===== src/rtl/result_uart_sender_pkg.sv =====
`default_nettype none
// ---------------------------------------------------------------------------
// result_uart_sender_pkg : FSM state encoding and header-byte format
// Rev 1.0
// ---------------------------------------------------------------------------
package result_uart_sender_pkg;

  typedef enum logic [3:0] {
    S_IDLE = 4'd0,
    S_HDR  = 4'd1,
    S_RD   = 4'd2,
    S_RDW  = 4'd3,
    S_SEND = 4'd4,
    S_ACK  = 4'd5,
    S_FIN  = 4'd6,
    S_DONE = 4'd7
  } state_t;

  localparam int c_HDR_PAD_W = 4;

  function automatic logic [7:0] hdr_byte(input logic [3:0] n);
    return {{c_HDR_PAD_W{1'b0}}, n};
  endfunction

endpackage
`default_nettype wire


===== src/rtl/result_uart_sender_sync_bit.sv =====
`default_nettype none
// ---------------------------------------------------------------------------
// sync_bit : multi-flop single-bit synchroniser, clears to 0 on reset
// Rev 1.0
// ---------------------------------------------------------------------------
module sync_bit #(
  parameter int STAGES = 2
) (
  input  logic clk,
  input  logic rst,
  input  logic d,
  output logic q
);

  logic [STAGES-1:0] r_chain;

  always_ff @(posedge clk) begin
    if (!rst) begin
      r_chain <= '0;
    end else begin
      r_chain <= {r_chain[STAGES-2:0], d};
    end
  end

  assign q = r_chain[STAGES-1];

endmodule
`default_nettype wire


===== src/rtl/result_uart_sender.sv =====
`default_nettype none
// ---------------------------------------------------------------------------
// result_uart_sender : streams the N x N result memory, MSB byte first, to uart_tx
// Rev 1.0
// ---------------------------------------------------------------------------
module result_uart_sender
  import result_uart_sender_pkg::*;
#(
  parameter int DATA_W      = 16,
  parameter int ADDR_W      = 4,
  parameter int MAX_N       = 4,
  parameter int SEND_HEADER = 1,
  parameter int SYNC_STAGES = 2,
  parameter int ACK_TIMEOUT = 4096
) (
  input  logic              clk,
  input  logic              rst,
  input  logic              send_req,
  input  logic [3:0]        matrix_size,
  output logic [ADDR_W-1:0] res_addr,
  output logic              res_rd_en,
  input  logic [DATA_W-1:0] res_data,
  output logic [7:0]        tx_data,
  output logic              tx_start,
  input  logic              tx_busy,
  output logic              sending,
  output logic              done,
  output logic              err
);

  localparam int c_BYTES = DATA_W / 8;
  localparam int c_BCW   = (c_BYTES > 1) ? $clog2(c_BYTES) : 1;
  localparam int c_IW    = ADDR_W + 1;
  localparam int c_TW    = $clog2(ACK_TIMEOUT + 1);

  state_t            r_state;
  logic              r_hdr;
  logic [3:0]        r_n;
  logic [c_IW-1:0]   r_idx;
  logic [c_IW-1:0]   r_nn;
  logic [c_BCW-1:0]  r_bcnt;
  logic [DATA_W-1:0] r_shift;
  logic [c_TW-1:0]   r_tmo;
  logic [ADDR_W-1:0] r_addr;
  logic              r_rd_en;
  logic [7:0]        r_tx_data;
  logic              r_tx_start;
  logic              r_sending;
  logic              r_done;
  logic              r_err;

  logic              w_busy_s;
  logic [3:0]        w_n;
  logic [c_IW-1:0]   w_nn;
  logic [c_IW-1:0]   w_idx_nxt;
  logic [DATA_W-1:0] w_shift_nxt;

  sync_bit #(
    .STAGES (SYNC_STAGES)
  ) u_busy_sync (
    .clk (clk),
    .rst (rst),
    .d   (tx_busy),
    .q   (w_busy_s)
  );

  assign w_n         = (matrix_size > 4'(MAX_N)) ? 4'(MAX_N) : matrix_size;
  assign w_nn        = c_IW'(w_n) * c_IW'(w_n);
  assign w_idx_nxt   = r_idx + c_IW'(1);
  assign w_shift_nxt = r_shift << 8;

  always_ff @(posedge clk) begin
    if (!rst) begin
      r_state    <= S_IDLE;
      r_hdr      <= 1'b0;
      r_n        <= '0;
      r_idx      <= '0;
      r_nn       <= '0;
      r_bcnt     <= '0;
      r_shift    <= '0;
      r_tmo      <= '0;
      r_addr     <= '0;
      r_rd_en    <= 1'b0;
      r_tx_data  <= '0;
      r_tx_start <= 1'b0;
      r_sending  <= 1'b0;
      r_done     <= 1'b0;
      r_err      <= 1'b0;
    end else begin
      r_rd_en <= 1'b0;
      r_done  <= 1'b0;
      r_err   <= 1'b0;
      case (r_state)
        S_IDLE: begin
          if (send_req) begin
            r_n   <= w_n;
            r_nn  <= w_nn;
            r_idx <= '0;
            if (SEND_HEADER != 0) begin
              r_sending <= 1'b1;
              r_state   <= S_HDR;
            end else if (w_n == 4'd0) begin
              r_done  <= 1'b1;
              r_state <= S_DONE;
            end else begin
              r_sending <= 1'b1;
              r_addr    <= '0;
              r_rd_en   <= 1'b1;
              r_state   <= S_RD;
            end
          end
        end
        S_HDR: begin
          r_tx_data  <= hdr_byte(r_n);
          r_hdr      <= 1'b1;
          r_tx_start <= 1'b1;
          r_tmo      <= '0;
          r_state    <= S_SEND;
        end
        S_RD: begin
          r_state <= S_RDW;
        end
        S_RDW: begin
          r_shift    <= res_data;
          r_tx_data  <= res_data[DATA_W-1 -: 8];
          r_bcnt     <= c_BCW'(c_BYTES - 1);
          r_tx_start <= 1'b1;
          r_tmo      <= '0;
          r_state    <= S_SEND;
        end
        S_SEND: begin
          if (w_busy_s) begin
            r_tx_start <= 1'b0;
            r_state    <= S_ACK;
          end else if (r_tmo == c_TW'(ACK_TIMEOUT - 1)) begin
            r_tx_start <= 1'b0;
            r_sending  <= 1'b0;
            r_err      <= 1'b1;
            r_state    <= S_IDLE;
          end else begin
            r_tmo <= r_tmo + c_TW'(1);
          end
        end
        S_ACK: begin
          if (!w_busy_s) begin
            r_state <= S_FIN;
          end
        end
        S_FIN: begin
          if (r_hdr) begin
            r_hdr <= 1'b0;
            if (r_n == 4'd0) begin
              r_done    <= 1'b1;
              r_sending <= 1'b0;
              r_state   <= S_DONE;
            end else begin
              r_addr  <= '0;
              r_rd_en <= 1'b1;
              r_state <= S_RD;
            end
          end else if (r_bcnt != '0) begin
            // next lower byte of the same word; tx_start rises with the new data
            r_shift    <= w_shift_nxt;
            r_tx_data  <= w_shift_nxt[DATA_W-1 -: 8];
            r_bcnt     <= r_bcnt - c_BCW'(1);
            r_tx_start <= 1'b1;
            r_tmo      <= '0;
            r_state    <= S_SEND;
          end else if (w_idx_nxt < r_nn) begin
            r_idx   <= w_idx_nxt;
            r_addr  <= ADDR_W'(w_idx_nxt);
            r_rd_en <= 1'b1;
            r_state <= S_RD;
          end else begin
            r_done    <= 1'b1;
            r_sending <= 1'b0;
            r_state   <= S_DONE;
          end
        end
        S_DONE: begin
          r_state <= S_IDLE;
        end
        default: begin
          r_state <= S_IDLE;
        end
      endcase
    end
  end

  assign res_addr  = r_addr;
  assign res_rd_en = r_rd_en;
  assign tx_data   = r_tx_data;
  assign tx_start  = r_tx_start;
  assign sending   = r_sending;
  assign done      = r_done;
  assign err       = r_err;

endmodule
`default_nettype wire


===== config.mk =====
export PLATFORM = ihp-sg13g2
export DESIGN_NAME = result_uart_sender
export DESIGN_NICKNAME = d
export VERILOG_FILES = /design/src/rtl/result_uart_sender_pkg.sv /design/src/rtl/result_uart_sender_sync_bit.sv /design/src/rtl/result_uart_sender.sv
export SDC_FILE = /design/constraint.sdc
export NUM_CORES = 1
export LEC_CHECK = 0
export ABC_CLOCK_PERIOD_IN_PS = 1200
export BUFFER_PORTS_ARGS = -buffer_cell sg13g2_buf_2
export CAP_MARGIN = 20
export CORE_MARGIN = 24
export CORE_UTILIZATION = 53
export DETAILED_ROUTE_END_ITERATION = 6
export PLACE_DENSITY_LB_ADDON = 0.1
export SETUP_SLACK_MARGIN = 0.02
export SLEW_MARGIN = 20
export SYNTH_ARGS = -nofsm -noshare
export SYNTH_HDL_FRONTEND = slang
export SYNTH_SLANG_ARGS = --single-unit

===== constraint.sdc =====
create_clock -name clk -period 1.2 [get_ports clk]
set_input_delay 0.18 -clock clk [delete_from_list [all_inputs] [get_ports clk]]
set_output_delay 0.18 -clock clk [all_outputs]
set_load 0.02 [all_outputs]

# Word level (Yosys, flattened, before mapping)
# Index checks and enable logic that the tools add are counted.
op_classes:
  multipliers: 1
  shifts: 0
  n_mux: 55
  bitwise: 2
  eq_ne: 22
  n_reduce_logical: 22
  addsub: 3
  div_mod_pow: 0
  order_cmp: 2
ops:
  columns: ["operator", "count"]
  rows:
  - ["2-to-1 mux 13 bit", 4]
  - ["2-to-1 mux 4 bit", 10]
  - ["case mux 13 bit (3 select lines)", 1]
  - ["2-to-1 mux 8 bit", 4]
  - ["case mux 4 bit (6 select lines)", 1]
  - ["case mux 8 bit (3 select lines)", 1]
  - ["!= test 2 bit (second input constant)", 11]
  - ["2-to-1 mux 1 bit", 21]
  - ["2-to-1 mux 5 bit", 4]
  - ["case mux 8 bit (2 select lines)", 1]
  - ["adder 13 x 1 -> 13 bit (second input constant)", 1]
  - ["== test 13 x 12 -> 1 bit (second input constant)", 1]
  - ["== test 4 x 3 -> 1 bit (second input constant)", 3]
  - ["case mux 5 bit (2 select lines)", 1]
  - ["AND reduction 5 bit", 2]
  - ["2-to-1 mux 3 bit", 3]
  - ["!= test 3 bit (second input constant)", 3]
  - ["AND reduction 3 bit", 3]
  - ["nonzero test 3 bit", 3]
  - ["== test 4 x 2 -> 1 bit (second input constant)", 2]
  - ["zero test 4 bit", 2]
  - ["AND reduction 4 bit", 2]
  - ["nonzero test 2 bit", 4]
  - ["AND reduction 7 bit", 1]
  - ["13 further kinds", 18]
word_totals:
  romBits: 0
  ram_bits: 0
  reg_bits: 60
  output_inout_bits: 17
  n_memories: 0
  latchBits: 0

# Depth between registers and ports, before layout
# Gate-level depths: netlist of run 1.
logic_depth:
  ltp_word: 6
  ltp_mapped: 8
  ltp_nobuf: 6

# Cells and area by module
# Synthesis of run 1 repeated with hierarchy kept, for this count alone.
hier_totals:
  hier_cells: 382
  area_unflattened_um2: 5686.0
by_module_without_submodules:
  columns: ["module", "n_inst", "seq_area_each_um2", "cells_per_inst", "area_each_um2"]
  rows:
  - ["result_uart_sender", 1, 2596.4, 377, 5562.6]
  - ["sync_bit", 1, 98.0, 5, 123.4]

# Worst setup path before layout of run 1
# No wires, ideal clock.
synth_timing:
  kind: "reg-to-reg"
  from: "register r_idx[0]"
  to: "register r_idx[2]"
  arrival_time_ns: 1.085
  setup_slack_ns: -0.009
  path_stages_with_launch: 8
  setup_ns: 0.124
  t_required_ns: 1.076
  path_cell_list: "dfrbpq_1 > and2_1 > buf_1 > a221oi_1 > a221oi_1 > and4_2 > o21ai_1 > a21oi_2"
synth_between:
  elab_chain_cells: 5
  word_cells_on_any_way: 8
synth_rtl:
  columns: ["item", "line_no", "source"]
  rows:
  - ["start: declaration", "result_uart_sender.sv:39", "logic [c_IW-1:0] r_idx;"]
  - ["start signal: assignment", "result_uart_sender.sv:170", "r_idx <= w_idx_nxt;"]
  - ["adder 5 x 1 -> 5 bit *", "result_uart_sender.sv:69", "assign w_idx_nxt = r_idx + c_IW'(1);"]
  - ["branches (longest 4 deep; another with less-than comparator 5 bit)", null, null]
# Every way passes the cells marked *. The select of a mux whose other input is x is not followed.
# A chain may end at the register's enable or synchronous reset.

# Worst setup path in the final report of run 1
layout_timing:
  from: "register r_idx[2]"
  to: "register r_idx[0]"
layout_between:
  elab_chain_cells: 4
layout_rtl:
  columns: ["item", "line_no", "source"]
  rows:
  - ["adder 5 x 1 -> 5 bit", "result_uart_sender.sv:69", null]
  - ["less-than comparator 5 bit", "result_uart_sender.sv:169", "end else if (w_idx_nxt < r_nn) begin"]
  - ["!= test 2 bit (no line)", null, null]
  - ["AND reduction 5 bit (no line)", null, null]
# Every way passes these cells.

==> results.ini, run 1 <==
[logic_synthesis]
ys_seq_elements = 55
syn_inst = 385
yosysWarnings = 1
syn_avg_cell_area_um2 = 14.9
yosys_most_used_dff = dfrbpq_1
syn_area_mm2 = 0.00574
ys_types = 35
ys_seq_area_frac = 0.469

[power]
power_density_mw_per_mm2 = 640
power.net_switching_uw = 1200
combPwrFrac = 0.262
internal_power_uw = 3450
leakage_uw = 0.212
netSwitchingFraction = 0.258
p_seq_frac = 0.580
max-vdd-ir-drop_mv = 10.4
pwr-share-clk = 0.158

[route]
drt_wl_total_um = 11900
vias = 3210
vias_per_cell = 5.77
wl_per_cell_um = 21.4
drt-pass1-iter-count = 4
drt_iter0_markers = 199
drc = 0
ant_nets = 0

[floorplanning]
core_mm2 = 0.0102
ios = 41
taps = 0
die_w_um = 152
initial_utilization = 0.563
die_height_um = 152
dieArea_mm2 = 0.0231
row_count = 26

[finish]
regArea_mm2 = 0.00271
num_antenna_cells = 0
finalNetCount = 575
most-common-layout-cells = buf_1 (67), buf_2 (59), tiehi (55)
fin_util = 0.712
final_area_mm2 = 0.00726
area_growth_syn_to_layout_pct = 26.5
num-fill-cells = 522
drive_above_1_share = 0.192
layout_commonest_cell = buf_1
multi_input_area_mm2 = 0.00281

[global_routing]
grt-ovfl-total = 0
grt_use_total = 0.0702
antenna_found_initial = 0
grt_pass1_wl_um = 19300
grt_max_degree = 9
grt_pass1_vias = 3232

[sta]
hold_slack_ns = 0.102
timing.fmax_mhz = 795
drv_fanout = 0
fin_tns_setup_ns = -0.526
slew_viol_final = 0
fin_skew_ns = 0.0100
worst_pin_slew_ns = 0.271
min_period_ns = 1.26
fin_ws_ns = -0.0586
setup_violations = 13
fin_crit_sh = 1.05
slew_headroom = 0.892
rsz0062_at_grt = yes
finalHoldViolations = 0

[place]
numPortBuffers = 40
place_area_mm2 = 0.00687
dp_hpwl_um = 9220
place_congestion = 0.499

[hold_path]
min_to = u_busy_sync.r_chain[0]
min_from = tx_busy
holdCritPathClass = primary input to flop
min_path_cells = 2

[worst_setup_path]
cp_max_fo = 5
path_class = flop to flop
path_cells = a21o_1 > or3_1 > a221oi_1 > buf_2 > nand3_1 > buf_4 > and2_1 > o21ai_1
cpMaxStageDelayCell = dfrbpq_2
rr_startpoint = r_idx[2]
path_delay_family = compound AO/OA/AOI/OAI gates
regToRegSetupSlack_ns = -0.06
path_buf_inv = 2
crit_required_ns = 1.31
startpoint_type = flop
timing.rr.end = r_idx[0]
cp-end-kind = flop
cp.arrival_ns = 1.37
critPathMaxStageDelay_ns = 0.20
reg2reg_depth = 8

[outcome]
violations = negative setup slack
status = complete, but fails checks

[clock_tree]
cts.clk_slew.worst_paths_ns = 0.05
cts_max_level = 3
cts_tree = built
cts-root-buf = buf_4
worstSkewPairLatency_ns = 0.24
cts_made_buffers = 9
clock_path_buffers = 2
clock_sinks = 55
postCtsHoldBufs = 0

[run]
cap_violations = 0

## synth_stat cells, drive strengths merged, types with 7 or more instances
master	instances	area, µm²
nor3	19	180
dfrbpq	55	2690
inv	16	87.1
nand3	7	63.5
a21oi	43	396
a22oi	18	195
o21ai	41	372
and2	11	99.8
nand2	27	196
nor2	47	341
nand4	17	185
nor4	9	109
nand2b	9	81.6
buf	24	221
## worst max-delay path by stage
stage	start	end	slack, ns	cells after the start
floorplan	r_idx[2]	r_idx[2]	0.005	7
global route	r_idx[2]	res_addr[3]	-0.16	8
CTS	r_idx[2]	res_addr[1]	-0.03	7
finish	r_idx[2]	r_idx[0]	-0.06	8
detailed placement	r_idx[2]	res_addr[1]	-0.07	7
global placement	r_idx[2]	r_idx[2]	-0.02	8
## layout make-up
type | instances | share of cell area
clock inverters | 1 | 0.000750
clock buffers | 15 | 0.0240
multi-input cells | 289 | 0.388
inverters | 16 | 0.0120
repair buffers | 125 | 0.147
tie cells | 55 | 0.0550
flip-flops and latches | 55 | 0.373
## logic make-up after synthesis
logic type | after synthesis | synth area share
AND/OR/NAND/NOR | 176 | 0.280
XOR/XNOR | 3 | 0.00759
multiplexers | 1 | 0.00316
flip-flops | 55 | 0.469
buffers and inverters | 40 | 0.0537
other | 1 | 0.00126
AO/OA/AOI/OAI | 109 | 0.185
## timing repair
item	in CTS	in global routing
cloned	0	0
endpoints found under the setup margin	21	43
gates resized for setup	10	26
pin swaps	17	15
setup buffers	5	6
## sequential cells by signal (all words and copies together), names as in the netlist
register and flops:
done 1, err 1, r_bcnt 1, r_hdr 1, r_idx 5, r_n 3, r_nn 2, r_shift 8
r_state 3, r_tmo 13, res_addr 4, res_rd_en 1, sending 1, tx_data 8, tx_start 1, u_busy_sync.r_chain 2
## metrics by stage
| step | total power (µW) | cells | setup WS (ns) |
|---|---|---|---|
| floorplan | 3450 | 439 | 0.00451 |
| global placement | 3840 | 529 | -0.0179 |
| detailed placement | 3860 | 529 | -0.0733 |
| CTS | 4600 | 550 | -0.0318 |
| global route | 4880 | 556 | -0.160 |
| finish | 4650 | 556 | -0.0586 |
## power by group through the flow
| stage | Combinational (µW) | Clock (µW) | Sequential (µW) |
|---|---|---|---|
| 4_1_cts | 1150 | 760 | 2690 |
| 6_report | 1220 | 734 | 2700 |
| 2_1_floorplan | 717 | 0 | 2740 |
| 5_1_grt | 1350 | 837 | 2700 |
| 3_5_place_dp | 1130 | 0 | 2730 |
| 3_3_place_gp | 1120 | 0 | 2720 |
## worst reg2reg max path: cells and delay by family (launching register included)
| family | cells | stage delay [ns] |
|---|---|---|
| AO/OA/AOI/OAI | 3 | 0.35 |
| flip-flops | 1 | 0.20 |
| AND/OR/NAND/NOR | 3 | 0.33 |
| buffers and inverters | 2 | 0.25 |
## metal layers
layer | track usage | routed length, µm | vias up
Metal1 | - | - | 1700
Metal2 | 0.171 | 5930 | 1419
Metal3 | 0.116 | 5520 | 91
Metal4 | 0 | 469 | 0
Metal5 | 0 | 0 | -
Note: power is estimated with default switching activity, not from simulation.
==> inputs of run 2 (changes only) <==
Settings changed: RECOVER_POWER set to 25.
==> run 2 against run 1 <==
  * The flow still finishes with violations (negative setup slack)
  * Sequential cell count is the same
  * Routed wire length down 0.14%
  * Hold slack about the same
  * Via count up 0.12%
  * Critical path type unchanged
  * Largest cell class unchanged
  * Largest power group unchanged
==> results.ini, run 2 (synthesis results as in run 1) <==
[place]
numPortBuffers = 40  ; unchanged
dp_hpwl_um = 9220  ; unchanged
place_area_mm2 = 0.00687  ; unchanged
place_congestion = 0.499  ; unchanged
dpl.cell_count = 529  ; unchanged

[route]
ant_nets = 0  ; unchanged
drt_wl_total_um = 11900  ; about the same
vias = 3214  ; was 3210
vias_per_cell = 5.78  ; was 5.77
wl_per_cell_um = 21.4  ; about the same
drt-pass1-iter-count = 4  ; unchanged
drc = 0  ; unchanged
drt_iter0_markers = 211  ; was 199

[floorplanning]
ios = 41  ; unchanged
die_w_um = 152  ; unchanged
core_mm2 = 0.0102  ; unchanged
taps = 0  ; unchanged
die_height_um = 152  ; unchanged
row_count = 26  ; unchanged
initial_utilization = 0.563  ; unchanged
dieArea_mm2 = 0.0231  ; unchanged

[power]
power_density_mw_per_mm2 = 642  ; was 640 mW/mm²
max-vdd-ir-drop_mv = 10.4  ; about the same
leakage_uw = 0.214  ; was 0.212 µW
power_uw = 4650  ; about the same

[global_routing]
grt_max_degree = 9  ; unchanged
antenna_found_initial = 0  ; unchanged
grt_pass1_vias = 3232  ; unchanged
grt_use_total = 0.0702  ; unchanged
grt_pass1_wl_um = 19300  ; unchanged
grt-ovfl-total = 0  ; unchanged

[finish]
regArea_mm2 = 0.00271  ; unchanged
num_antenna_cells = 0  ; unchanged
area_growth_syn_to_layout_pct = 26.1  ; was 26.5%
drive_above_1_share = 0.173  ; was 0.192
largest_register_ffs = 13  ; unchanged
layout_commonest_cell = buf_1  ; unchanged
top_register = r_tmo  ; unchanged
finalNetCount = 575  ; unchanged
final_area_mm2 = 0.00724  ; was 0.00726 mm²
multi_input_area_mm2 = 0.00281  ; unchanged
num-fill-cells = 520  ; was 522
fin_cells = 556  ; unchanged
fin_util = 0.710  ; was 0.712
most-common-layout-cells = buf_1 (78), tiehi (55), buf_2 (48)  ; was buf_1 (67), buf_2 (59), tiehi (55)

[worst_setup_path]
crit_required_ns = 1.31  ; about the same
critPathMaxStageDelay_ns = 0.20  ; about the same
path_class = flop to flop  ; unchanged
cp-end-kind = flop  ; unchanged
cp_max_fo = 5  ; unchanged
cpMaxStageDelayCell = dfrbpq_2  ; unchanged
path_buf_inv = 2  ; unchanged
startpoint_type = flop  ; unchanged
path_cells = a21o_1 > or3_1 > a221oi_1 > buf_2 > nand3_1 > buf_4 > and2_1 > o21ai_1  ; unchanged
cp.arrival_ns = 1.37  ; about the same
path_delay_family = compound AO/OA/AOI/OAI gates  ; unchanged

[clock_tree]
cts_made_buffers = 9  ; unchanged
clock_sinks = 55  ; unchanged
clock_path_buffers = 2  ; unchanged
worstSkewPairLatency_ns = 0.24  ; about the same
postCtsHoldBufs = 0  ; unchanged
cts.clk_slew.worst_paths_ns = 0.05  ; about the same
cts_max_level = 3  ; unchanged
cts-root-buf = buf_4  ; unchanged
cts_tree = built  ; unchanged

[sta]
drv_fanout = 0  ; unchanged
timing.fmax_mhz = 795  ; about the same
slew_viol_final = 0  ; unchanged
min_period_ns = 1.26  ; about the same
finalHoldViolations = 0  ; unchanged
setup_violations = 13  ; unchanged
slew_headroom = 0.892  ; about the same
fin_skew_ns = 0.0106  ; was 0.0100 ns
rsz0062_at_grt = yes  ; unchanged
worst_pin_slew_ns = 0.271  ; about the same
fin_crit_sh = 1.05  ; about the same
fin_ws_ns = -0.0586  ; about the same

[hold_path]
holdCritPathClass = primary input to flop  ; unchanged

[run]
cap_violations = 0  ; unchanged

[outcome]
status = complete, but fails checks  ; unchanged
violations = negative setup slack  ; unchanged

## run 2: cell types whose count changed in the layout (fill, tap and decap cells not counted)
cell / change
buf_1: +11
buf_2: -11
## run 2: worst register-to-register path, delay by kind of cell, from the launching register on
family                 cells  stage delay, ns
AOI/OAI and AO/OA          3            0.35
buffers and inverters      2            0.25
DFF                        1            0.20
and+or+nand+nor            3            0.33
## run 2: path summary, 6_finish.rpt
check | start | to | slack (ns) | cells after the start
setup reg to reg | r_idx[2] | r_idx[0] | -0.06 | 8
hold reg to reg | u_busy_sync.r_chain[0] | u_busy_sync.r_chain[1] | 0.27 | 1
hold / removal | tx_busy | u_busy_sync.r_chain[0] | 0.10 | 2
setup / recovery | r_idx[2] | r_idx[0] | -0.06 | 8
## run 2: cell type report
type,instances,share of cell area
multi-input combinational,289,0.389
sequential,55,0.374
timing repair buffer,125,0.145
tie,55,0.0551
clock buffer,15,0.0241
inverter,16,0.0120
clock inverter,1,0.000752
## run 2: layer usage
| layer | up-vias | wire length [µm] | track usage |
|---|---|---|---|
| Metal5 | - | 0 | 0 |
| Metal2 | 1434 | 5950 | 0.171 |
| Metal4 | 0 | 400 | 0 |
| Metal1 | 1699 | - | - |
| Metal3 | 81 | 5550 | 0.116 |
## run 2: power by group
part	internal, µW	total, µW	switching [µW]
registers	2630	2700	63.9
clock network	335	735	399
logic	478	1210	737
total	3450	4650	1200
## run 2: stage by stage
stage / TNS, ns / worst slack (ns) / hold WS, ns
2_1_floorplan: 0 / 0.00451 / 0.249
3_3_place_gp: -0.0179 / -0.0179 / 0.259
3_5_place_dp: -0.856 / -0.0733 / 0.262
4_1_cts: -0.163 / -0.0318 / 0.0896
5_1_grt: -1.63 / -0.160 / 0.0831
6_report: -0.528 / -0.0586 / 0.101
## run 2: timing repair
action / CTS / global route
pin swaps: 17 / 15
endpoints found under the setup margin: 21 / 43
resized for setup: 10 / 26
setup buffers: 5 / 6
gates cloned: 0 / 0
